$ cat src/rtl/ctrl_pkg.sv
// Types and defaults shared between the host-side sequencer and ctrl.
package ctrl_pkg;

  localparam int STEPW_DEF = 8;
  localparam int ADDRW_DEF = 12;

  typedef enum logic [1:0] {
    IDLE  = 2'd0,
    ISSUE = 2'd1,
    GAP   = 2'd2,
    FIN   = 2'd3
  } state_e;

  typedef struct packed {
    logic                 first;
    logic                 last;
    logic [ADDRW_DEF-1:0] in_addr;
    logic [ADDRW_DEF-1:0] out_addr;
  } cmd_t;

endpackage

$ cat src/rtl/ctrl_addr_gen.sv
// Input/output address channels: base load on job start, stride accumulate per step.
module ctrl_addr_gen
  import ctrl_pkg::*;
#(
  parameter int ADDRW = ADDRW_DEF
) (
  input  logic             clk,
  input  logic             xrst,
  input  logic             load,
  input  logic             step,
  input  logic [ADDRW-1:0] in_base,
  input  logic [ADDRW-1:0] out_base,
  input  logic [ADDRW-1:0] stride,
  output logic [ADDRW-1:0] in_addr,
  output logic [ADDRW-1:0] out_addr
);

  logic [ADDRW-1:0] in_addr_q, in_addr_d;
  logic [ADDRW-1:0] out_addr_q, out_addr_d;
  logic [ADDRW-1:0] stride_q, stride_d;

  // Sums wrap silently at 2^ADDRW.
  always_comb begin
    in_addr_d  = in_addr_q;
    out_addr_d = out_addr_q;
    stride_d   = stride_q;
    if (load) begin
      in_addr_d  = in_base;
      out_addr_d = out_base;
      stride_d   = stride;
    end else if (step) begin
      in_addr_d  = in_addr_q + stride_q;
      out_addr_d = out_addr_q + stride_q;
    end
  end

  always_ff @(posedge clk or negedge xrst) begin
    if (!xrst) begin
      in_addr_q  <= '0;
      out_addr_q <= '0;
      stride_q   <= '0;
    end else begin
      in_addr_q  <= in_addr_d;
      out_addr_q <= out_addr_d;
      stride_q   <= stride_d;
    end
  end

  assign in_addr  = in_addr_q;
  assign out_addr = out_addr_q;

endmodule

$ cat src/rtl/ctrl_host_seq.sv
// Host-side sequencer: issues one timestep command per step to ctrl and waits for its ack.
//   state | meaning
//   IDLE  | waiting for start
//   ISSUE | req high for step k, waiting for ack (timeout armed)
//   GAP   | one-cycle req-low gap before the next step
//   FIN   | job complete, done pulse
module ctrl_host_seq
  import ctrl_pkg::*;
#(
  parameter int STEPW   = STEPW_DEF,
  parameter int ADDRW   = ADDRW_DEF,
  parameter int TIMEOUT = 4096
) (
  input  logic             clk,
  input  logic             xrst,
  input  logic             start,
  input  logic             abort,
  input  logic [STEPW-1:0] num_step,
  input  logic [ADDRW-1:0] in_base,
  input  logic [ADDRW-1:0] out_base,
  input  logic [ADDRW-1:0] stride,
  output logic             req,
  output logic             req_first,
  output logic             req_last,
  output logic [ADDRW-1:0] req_in_addr,
  output logic [ADDRW-1:0] req_out_addr,
  input  logic             ack,
  output logic [STEPW-1:0] step_idx,
  output logic             busy,
  output logic             done,
  output logic             err
);

  localparam int            TW       = $clog2(TIMEOUT);
  localparam logic [TW-1:0] TMO_LOAD = TW'(TIMEOUT - 1);

  state_e           state_q, state_d;
  logic [STEPW-1:0] k_q, k_d;
  logic [STEPW-1:0] num_step_q, num_step_d;
  logic [TW-1:0]    tmo_q, tmo_d;
  logic             err_q, err_d;
  logic             addr_load, addr_step;
  logic             is_last;

  assign is_last = (k_q == num_step_q - STEPW'(1));

  // Down-counter hits zero after TIMEOUT unacked cycles in ISSUE; ack on that cycle still wins.
  always_comb begin
    state_d    = state_q;
    k_d        = k_q;
    num_step_d = num_step_q;
    tmo_d      = tmo_q;
    err_d      = err_q;
    addr_load  = 1'b0;
    addr_step  = 1'b0;
    case (state_q)
      IDLE: begin
        if (start) begin
          num_step_d = num_step;
          k_d        = '0;
          err_d      = 1'b0;
          addr_load  = 1'b1;
          if (num_step != '0) begin
            state_d = ISSUE;
            tmo_d   = TMO_LOAD;
          end else begin
            state_d = FIN;
          end
        end
      end
      ISSUE: begin
        if (abort) begin
          state_d = IDLE;
        end else if (ack) begin
          if (is_last) begin
            state_d = FIN;
          end else begin
            k_d       = k_q + STEPW'(1);
            addr_step = 1'b1;
            state_d   = GAP;
          end
        end else if (tmo_q == '0) begin
          err_d   = 1'b1;
          state_d = IDLE;
        end else begin
          tmo_d = tmo_q - TW'(1);
        end
      end
      GAP: begin
        if (abort) begin
          state_d = IDLE;
        end else begin
          state_d = ISSUE;
          tmo_d   = TMO_LOAD;
        end
      end
      FIN: state_d = IDLE;
      default: state_d = IDLE;
    endcase
  end

  always_ff @(posedge clk or negedge xrst) begin
    if (!xrst) begin
      state_q    <= IDLE;
      k_q        <= '0;
      num_step_q <= '0;
      tmo_q      <= '0;
      err_q      <= 1'b0;
    end else begin
      state_q    <= state_d;
      k_q        <= k_d;
      num_step_q <= num_step_d;
      tmo_q      <= tmo_d;
      err_q      <= err_d;
    end
  end

  ctrl_addr_gen #(
    .ADDRW(ADDRW)
  ) u_addr_gen (
    .clk     (clk),
    .xrst    (xrst),
    .load    (addr_load),
    .step    (addr_step),
    .in_base (in_base),
    .out_base(out_base),
    .stride  (stride),
    .in_addr (req_in_addr),
    .out_addr(req_out_addr)
  );

  assign req       = (state_q == ISSUE);
  assign req_first = req && (k_q == '0);
  assign req_last  = req && is_last;
  assign step_idx  = k_q;
  assign busy      = (state_q != IDLE);
  assign done      = (state_q == FIN);
  assign err       = err_q;

endmodule

$ cat config.mk
export PLATFORM = asap7
export DESIGN_NAME = ctrl_host_seq
export DESIGN_NICKNAME = d
export VERILOG_FILES = /design/src/rtl/ctrl_pkg.sv /design/src/rtl/ctrl_addr_gen.sv /design/src/rtl/ctrl_host_seq.sv
export SDC_FILE = /design/constraint.sdc
export NUM_CORES = 1
export LEC_CHECK = 0
export BUFFER_PORTS_ARGS = -buffer_cell BUFx2_ASAP7_75t_R
export CAP_MARGIN = 40
export CORE_MARGIN = 1
export CORE_UTILIZATION = 59
export CORNER = BC
export DETAILED_ROUTE_END_ITERATION = 6
export PLACE_DENSITY = 0.86
export SYNTH_ARGS = -nofsm -noshare
export SYNTH_HDL_FRONTEND = slang
export SYNTH_SLANG_ARGS = --single-unit
$ cat constraint.sdc
# times in ps, capacitances in fF
create_clock -name clk -period 290 [get_ports clk]
set_input_delay 43.5 -clock clk [delete_from_list [all_inputs] [get_ports clk]]
set_output_delay 43.5 -clock clk [all_outputs]
set_load 2 [all_outputs]
## Word-level counts from Yosys, hierarchy flattened

Index checks and enable logic that the tools add are counted.

| storage, ports and cells | value |
|---|---|
| flip-flop bits (word level) | 67 |
| input bits | 49 |
| output and inout bits | 38 |
| word-level logic and storage cells | 77 |

| cells by class | value |
|---|---|
| $add $sub $neg | 5 |
| equal/unequal tests | 14 |
| multiplexer cells | 35 |
| reductions and logical operators | 15 |

Operators by type and width:

| operator | number |
|---|---|
| $mux W12 | 10 |
| $pmux W12 S3 | 1 |
| $mux W8 | 4 |
| $add A12 B12 Y12 | 2 |
| $pmux W8 S2 | 1 |
| $ne A2 B2 Y1 const B | 7 |
| $logic_not A12 Y1 | 1 |
| $mux W1 | 12 |
| $sub A12 B1 Y12 const B | 1 |
| $mux W2 | 5 |
| $reduce_and A5 Y1 | 2 |
| $add A8 B1 Y8 const B | 1 |
| $eq A8 B8 Y1 | 1 |
| $logic_not A8 Y1 | 1 |
| $pmux W2 S4 | 1 |
| $reduce_bool A8 Y1 | 1 |
| $sub A8 B1 Y8 const B | 1 |
| $reduce_and A7 Y1 | 1 |
| $reduce_bool A2 Y1 | 3 |
| $eq A2 B2 Y1 const B | 2 |
| $ne A2 B1 Y1 const B | 2 |
| $ne A4 B2 Y1 const B | 1 |
| $reduce_and A2 Y1 | 2 |
| $reduce_bool A3 Y1 | 1 |
| 4 further kinds | 5 |

## Depth between registers and ports, before layout

Gate-level depths: netlist of run 1.

| logic depth | value |
|---|---|
| depth in word-level cells | 8 |
| depth in mapped cells | 9 |
| mapped depth without buffers | 9 |

## Cells and area by module

Synthesis of run 1 repeated with hierarchy kept, for this count alone.

| second synthesis, totals | value |
|---|---|
| cells, all modules | 573 |
| area total of the unflattened synthesis | 77.070 sq um |

Modules (own cells, without submodules):

| module | instances | cells an instance | area each (sq um) | seq. area each (sq um) |
|---|---|---|---|---|
| ctrl_addr_gen | 1 | 330 | 45.402 | 13.647 |
| ctrl_host_seq | 1 | 243 | 31.668 | 11.751 |

## Least setup slack after synthesis of run 1

OpenSTA, ideal clock, no wires.

| timing | value |
|---|---|
| path type | register to register |
| start point | register u_addr_gen.stride_q[1] |
| end point | register u_addr_gen.in_addr_q[10] (netlist: u_addr_gen.in_addr[10]) |
| setup time | 5.7 ps |
| arrival time | 255.3 ps |
| required time | 284.3 ps |
| setup slack | 29.0 ps |
| cell stages (with the launch flop) | 10 |
| path buffers | 0 |
| clock period less this slack | 261.0 ps |
| cells stage by stage | DFFASRHQNx1 INVx1 FAx1 MAJx2 OA21x2 OR4x1 OA211x2 OR3x1 AND4x1 OR3x1 |

| on the way | value |
|---|---|
| cells in the longest elaborated chain, start to end | 3 |

Ends and longest elaborated chain:

| what | line | source |
|---|---|---|
| start, declared | ctrl_addr_gen.sv:20 | `logic [ADDRW-1:0] stride_q, stride_d;` |
| start signal, assigned | ctrl_addr_gen.sv:45 | `stride_q <= stride_d;` |
| $add A12 B12 Y12 | ctrl_addr_gen.sv:32 | `in_addr_d = in_addr_q + stride_q;` |
| $mux W12 | ctrl_addr_gen.sv:31 | `end else if (step) begin` |
| $mux W12 | ctrl_addr_gen.sv:27 | `if (load) begin` |
| end signal, assigned | ctrl_addr_gen.sv:43 | `in_addr_q <= in_addr_d;` |
| end, declared | ctrl_addr_gen.sv:18 | `logic [ADDRW-1:0] in_addr_q, in_addr_d;` |

Every way passes these cells. The select of a mux whose other input is x is not followed.
A chain may end at the register's enable or synchronous reset.

## Final worst setup path of run 1

| timing | value |
|---|---|
| start point | register num_step_q[1] |
| end point | output port req_last |

| on the way | value |
|---|---|
| cells in the longest elaborated chain, start to end | 3 |

Ends and longest elaborated chain:

| what | line | source |
|---|---|---|
| start, declared | ctrl_host_seq.sv:39 | `logic [STEPW-1:0] num_step_q, num_step_d;` |
| start signal, assigned | ctrl_host_seq.sv:112 | `num_step_q <= num_step_d;` |
| $sub A8 B1 Y8 | ctrl_host_seq.sv:45 | `assign is_last = (k_q == num_step_q - STEPW'(1));` |
| $eq A8 B8 Y1 | ctrl_host_seq.sv:45 |  |
| $logic_and A1 B1 Y1 | ctrl_host_seq.sv:134 | `assign req_last = req && is_last;` |
| end, declared | ctrl_host_seq.sv:24 | `output logic req_last,` |

Every way passes these cells.

==> metrics.txt, run 1 <==
H-tree depth 3; Slew @ Worst Pin about 110 ps; Die ar. roughly 180 sq um; Setup violations, final 0; Pwr Density about 36000 nW/um^2; worst-skew pair later-pin latency 48 ps; dominant cell type by area after synthesis DFFASRHQNx1; Max Clk Rate between 3 and 4 GHz; Synth area leaders DFFASRHQNx1 (34%), AO21x1 (6.0%), XNOR2x2 (4.7%); max-cap viol count 0; CTS Buf Count 9; yosys warns 1; leading cell type in the layout, fill and taps excluded BUFx2; total number of vias ~6000; clk_skew 3.50 ps; design area 89.2 sq um; fraction of the mapped netlist area in adder cells under 10%; crit end category primary output; GRT Residual Overflow 0; Critical Path RT approximately 250 ps; Static Leak between 0.05 and 0.06 uW; Final min period 285 ps; CP Max Fanout 5; Vias per Instance between 7 and 8; Synth Register Bits 67; CTS tree done; DRT Pass-1 Iters 4; Post-DP Area roughly 87 sq um; Gate Count Post-Synth about 570; root buffer cell BUFx4; Final Hold Viols 0; initial DRC count around 200; routability cong. approximately 0.56; Initial Util about three fifths; antenna-violating nets left 0; detailed placer's ending HPWL between 1000 and 1500 um; share of cells above drive strength 1 around two fifths; DRC violations left 0; commonest cells after routing, fill and taps aside BUFx2 (86), DFFASRHQNx1 (67), TIEHIx1 (67), INVx1 (59), AO21x1 (52); core region area 124 sq um; Non-Filler Instances 813; Layout area overhead 18.3%; Period Utilization, post-route roughly 98%; Cell variety after synth 45; Slew headroom 64.3%; first-pass GRT wire length 2630 um; top_reg_cell synth DFFASRHQNx1; placed insts 789; die width approximately 13 um; CTS Hold Bufs 0; simple-gate area share of the yosys netlist 23.3%; Compound-Gate Fraction of Synth Area 22.8%; Mapped Area 75.4 sq um; PortBufs 86; critical path class flip-flop to primary output; Cell Rows a little over 40; Synth top area share between 30% and 40%; Ports 87; CTS clk-pin slew, worst paths 19 ps; die height between 10 and 15 um; register area share after synthesis approximately 34%; layout net count between 700 and 800; XOR/XNOR share of the synthesized area 9.45%; vias in the first global route roughly 5500; GRT Resource Usage Total ~11%; status completed; max-slew violation count 0; largest family of logic cells by synthesized area simple AND/OR/NAND/NOR gates; CP Launch Type flip-flop; Tightest Hold Check Type primary input to flip-flop; mean area per synthesized cell between 0.1 and 0.15 sq um; clk buf depth 2; DR WL/cell between 2 and 2.5 um; Total Wirelength between 1500 and 2000 um; clock sinks 67; antenna cells 0; CP arrival approximately 240 ps; VDD IR max between 15 and 20 mV; Synth async-reset ratio 100%; largest net degree at the start of global routing 60
==> area by class of cell <==
class	instances	area (sq um)
Clock buffer	14	1.81
Clock inverter	2	0.175
Fill cell	639	35.1
Inverter	61	2.70
Multi-Input combinational cell	404	44.6
Sequential cell	67	25.4
Tap cell	82	2.39
Tie cell	67	2.93
Timing Repair Buffer	116	9.26
==> stage by stage <==
step / total power [uW] / hold WS, ps / worst slack, ps / TNS, ps / util (%)
2_1_floorplan: 2620 / 26.6 / 29.0 / 0 / -
6_report: 3230 / 5.99 / 4.72 / 0 / 71.8
3_3_place_gp: 2850 / 37.9 / 24.3 / 0 / 69.3
3_5_place_dp: 2890 / 38.6 / 20.4 / 0 / 69.6
4_1_cts: 3200 / 5.68 / 5.21 / 0 / 71.6
5_1_grt: 3320 / 2.91 / -4.01 / -4.01 / 71.8
==> worst max-delay path: stages, from the launching register on <==
cell         delay, ps
DFFASRHQNx1         57
AND5x2              36
XNOR2x2             29
OR3x1               23
AOI221x1            18
AND2x2              17
BUFx3               13
==> registers in the layout (all words and copies together) (netlist names) <==
| name | cells |
|---|---|
| num_step_q | 8 |
| u_addr_gen.out_addr | 12 |
| tmo_q | 12 |
| u_addr_gen.stride_q | 12 |
| u_addr_gen.in_addr | 12 |
| err | 1 |
| state_q | 2 |
| step_idx | 8 |
==> final timing paths <==
path	start	to	slack, ps	depth (start not counted)
worst max-delay path	num_step_q[1]	req_last	5	6
worst min-delay path	stride[0]	u_addr_gen.stride_q[0]	6	2
worst max register to register	num_step_q[3]	u_addr_gen.out_addr[5]	13	9
worst min register to register	err	err	39	1
max in group asynchronous	xrst	tmo_q[7]	224	3
min in group asynchronous	xrst	u_addr_gen.stride_q[3]	10	2
==> routing by layer <==
metal	track usage (%)	part of all wire (%)	vias up	wire, um
M7	0	0	-	0
M6	0	0	0	0
M5	3.94	3.6	0	59
M4	2.73	11	62	187
M3	23.1	50	440	829
M2	26.1	35	3283	571
M1	-	-	2203	-
==> synth_stat cells (all sizes together), types with 17 or more instances <==
cell type,number
OA21,20
AND3,28
DFFASRHQN,67
OR2,22
MAJ,17
XOR2,17
NAND2,28
BUF,33
INV,61
OR3,24
XNOR2,27
AO21,55
NOR2,31
AND2,19
AOI21,18
==> power by group <==
part | total (uW) | switching [uW] | leakage (uW) | internal [uW]
logic | 2170 | 988 | 0.0415 | 1180
clock network | 290 | 131 | 0.00162 | 159
registers | 765 | 234 | 0.00786 | 531
total | 3230 | 1350 | 0.0510 | 1870
==> logic make-up after synthesis <==
| kind of cell | after synthesis |
|---|---|
| compound gates | 152 |
| fa+ha+maj | 19 |
| other cells | 1 |
| flops | 67 |
| xor+xnor | 44 |
| simple gates | 189 |
| buf+inv | 94 |
==> what timing repair did <==
item,in CTS,in global routing
gates resized for setup,0,1
setup buffers,6,2
pin swaps,0,6
endpoints found under the setup margin,1,1
No activity file was read; power rests on OpenSTA's default activity.
==> inputs of run 2 (changes only) <==
- SYNTH_HIERARCHICAL: not set -> 1
- SYNTH_MINIMUM_KEEP_SIZE: not set -> 0
==> metrics.txt, run 2 <==
Tightest Hold Check Type primary input to flip-flop; DRT Pass-1 Iters 4 (unchanged); CP arrival 317 ps (+76 ps); Slew headroom 73.8% (+9.5 points); crit end category flip-flop; clk_skew 3.04 ps (-0.465 ps); crit-path cells BUFx3 > XOR2x2 > XNOR2x2 > NAND2x1 > OR5x1 > NAND3x2 > INVx4 > BUFx6f > AND2x2 > XNOR2x2 > AO21x1; Critical Path RT 324 ps (+78 ps); CTS clk-pin slew, worst paths 18 ps (about the same); root buffer cell BUFx4; CP max stage delay 48 ps (-9 ps); FF+latch area 25.4 sq um (unchanged); mean area per synthesized cell 0.135 sq um (+0.92%); Slew @ Worst Pin 83.7 ps (-30.4 ps); Gate Count Post-Synth 573 (+1.2%); top_reg_cell synth DFFASRHQNx1; CTS Hold Bufs 0 (unchanged); Cell Rows 42 (+2.4%); max-cap viol count 0 (unchanged); final hold slack 6.05 ps (+0.0589 ps); die width 13.4 um (+0.92%); Die ar. 180 sq um (+1.8%); routability cong. 0.580 (+4.0%); Mapped Area 77.1 sq um (+2.2%); CP max-delay cell DFFASRHQNx1; vias in the first global route 5500 (+0.24%); critical path class flip-flop to flip-flop; commonest cells after routing, fill and taps aside BUFx2 (85), DFFASRHQNx1 (67), TIEHIx1 (67), INVx1 (65), AO21x1 (46); largest net degree at the start of global routing 46 (-23%); crit path capture u_addr_gen/in_addr[0]; DRC violations left 0 (unchanged); Synth Register Bits 67 (unchanged); Setup violations, final 0 (unchanged); Pwr Density 35000 nW/um^2 (-3.2%); GRT Residual Overflow 0 (unchanged); total of fill cells in the finished design 636 (-0.47%); max-slew violation count 0 (unchanged); status completed; first-pass GRT wire length 2530 um (-3.8%); clock sinks 67 (unchanged); antenna-violating nets left 0 (unchanged); share of cells above drive strength 1 40.2% (+2.0 points); CP Launch Type flip-flop; Synth top area share 33.0% (-0.71 points); Static Leak 0.0505 uW (-0.89%); RSZ-0062 raised after global routing false; Initial Util 59.6% (-1.0 points); layout net count 780 (+0.39%); most used cell, CP XNOR2x2; R2R cell count 11 (+2); Crit. Startpoint num_step_q[3]; r2r setup slk 7 ps (-6 ps); Vias per Instance 7.11 (-3.5%); VDD IR max 8.32 mV (-58%); GRT Resource Usage Total 10.8% (-0.56 points); r2r endpoint u_addr_gen/in_addr[0]; antenna cells 0 (unchanged); dominant cell type by area after synthesis DFFASRHQNx1; Synth async-reset ratio 100% (unchanged); register area share after synthesis 33.0% (-0.71 points); die height 13.4 um (+0.92%); top cells by count, synth DFFASRHQNx1 (67), INVx1 (67), AO21x1 (46); Final WS setup 7.06 ps (+2.34 ps); PortBufs 86 (unchanged); RR Startpoint num_step_q[3]; H-tree depth 3 (unchanged); core region area 129 sq um (+3.9%); worst-skew pair later-pin latency 48 ps (about the same); Multi-input gate area 44.5 sq um (-0.13%); CTS tree done; clk buf depth 2 (unchanged); Period Utilization, post-route 97.6% (-0.81 points); Layout area overhead 16.7%; Synth area leaders DFFASRHQNx1 (33%), AO21x1 (5.2%), XOR2x2 (5.0%); worst slack, placed -3.32 ps (-23.7 ps); Cell variety after synth 47 (+4.4%); Ports 87 (unchanged); Final Hold Viols 0 (unchanged); leading cell type in the layout, fill and taps excluded BUFx2; CP Max Fanout 10 (+5); Max Clk Rate 3.53 GHz (+0.83%); initial DRC count 124 (-36%); fin util 69.6% (-2.2 points); total number of vias 5816 (-2.9%); Total Wirelength 1570 um (-5.0%); yosys warns 33 (+32); DR WL/cell 1.91 um (-5.6%); Final min period 283 ps (-2.34 ps); detailed placer's ending HPWL 1190 um (-3.6%); CTS Buf Count 9 (unchanged)
## run 2: metal layers
metal / track usage (%) / up-vias / wire [um]
M7: 0 / - / 0
M6: 0 / 0 / 0
M2: 24.1 / 3157 / 550
M1: - / 2193 / -
M5: 3.85 / 2 / 58
M4: 2.64 / 61 / 157
M3: 22.3 / 403 / 800
## run 2: per-stage QoR
stage / power, uW / cells / area, sq um / TNS, ps
detailed placement: 2850 / 798 / 87.8 / -9.72
global route: 3250 / 818 / 89.9 / 0
finish: 3150 / 818 / 89.9 / 0
CTS: 3130 / 815 / 89.6 / 0
global placement: 2820 / 797 / 87.4 / 0
floorplan: 2630 / 638 / 80.2 / -236
## run 2: final cells by class
type	instances	area share, %
well taps	84	2.72
tie cells	67	3.26
repair inverters	1	0.0649
repair buffers	119	10.6
clock buffers	11	1.54
flip-flops and latches	67	28.2
multi-input cells	393	49.5
clock inverters	5	0.454
inverters	71	3.62
## run 2: timing repair
item,4_1_cts,5_1_grt
pin swaps,1,5
resized for setup,0,3
endpoints found under the setup margin,6,14
cloned,0,1
setup buffers,1,2
## run 2: kinds of logic after synthesis
group,Yosys count,share of synthesized area [%]
AOI/OAI and AO/OA,144,21.8
xor gates and xnor gates,48,10.1
adders and majority gates,14,2.57
buffers and inverters,111,9.19
DFF,67,33.0
other,2,0.114
and+or+nand+nor,187,23.3
## run 2: worst min path at each step
| stage | start | endpoint | slack [ps] | cells after the start |
|---|---|---|---|---|
| 2_1_floorplan | xrst | err | 27 | 0 |
| 3_3_place_gp | tmo_q[11] | tmo_q[11] | 38 | 1 |
| 3_5_place_dp | tmo_q[11] | tmo_q[11] | 38 | 1 |
| 4_1_cts | stride[2] | u_addr_gen/stride_q[2] | 5 | 2 |
| 5_1_grt | out_base[1] | u_addr_gen/out_addr[1] | 3 | 2 |
| 6_report | stride[10] | u_addr_gen/stride_q[10] | 6 | 2 |
## run 2: where the power goes
| group | internal, uW | total, uW | switching (uW) | leakage (uW) |
|---|---|---|---|---|
| sequential | 534 | 797 | 262 | 0.00781 |
| clock | 130 | 271 | 141 | 0.00144 |
| combinational | 1140 | 2080 | 943 | 0.0413 |
| total | 1800 | 3150 | 1350 | 0.0505 |
## run 2: critical path: cells and delay by family (launching register included)
family | cells | cell delay (ps)
DFF | 1 | 48
and+or+nand+nor | 4 | 90
buffers and inverters | 3 | 48
AOI/OAI and AO/OA | 1 | 13
xor gates and xnor gates | 3 | 66
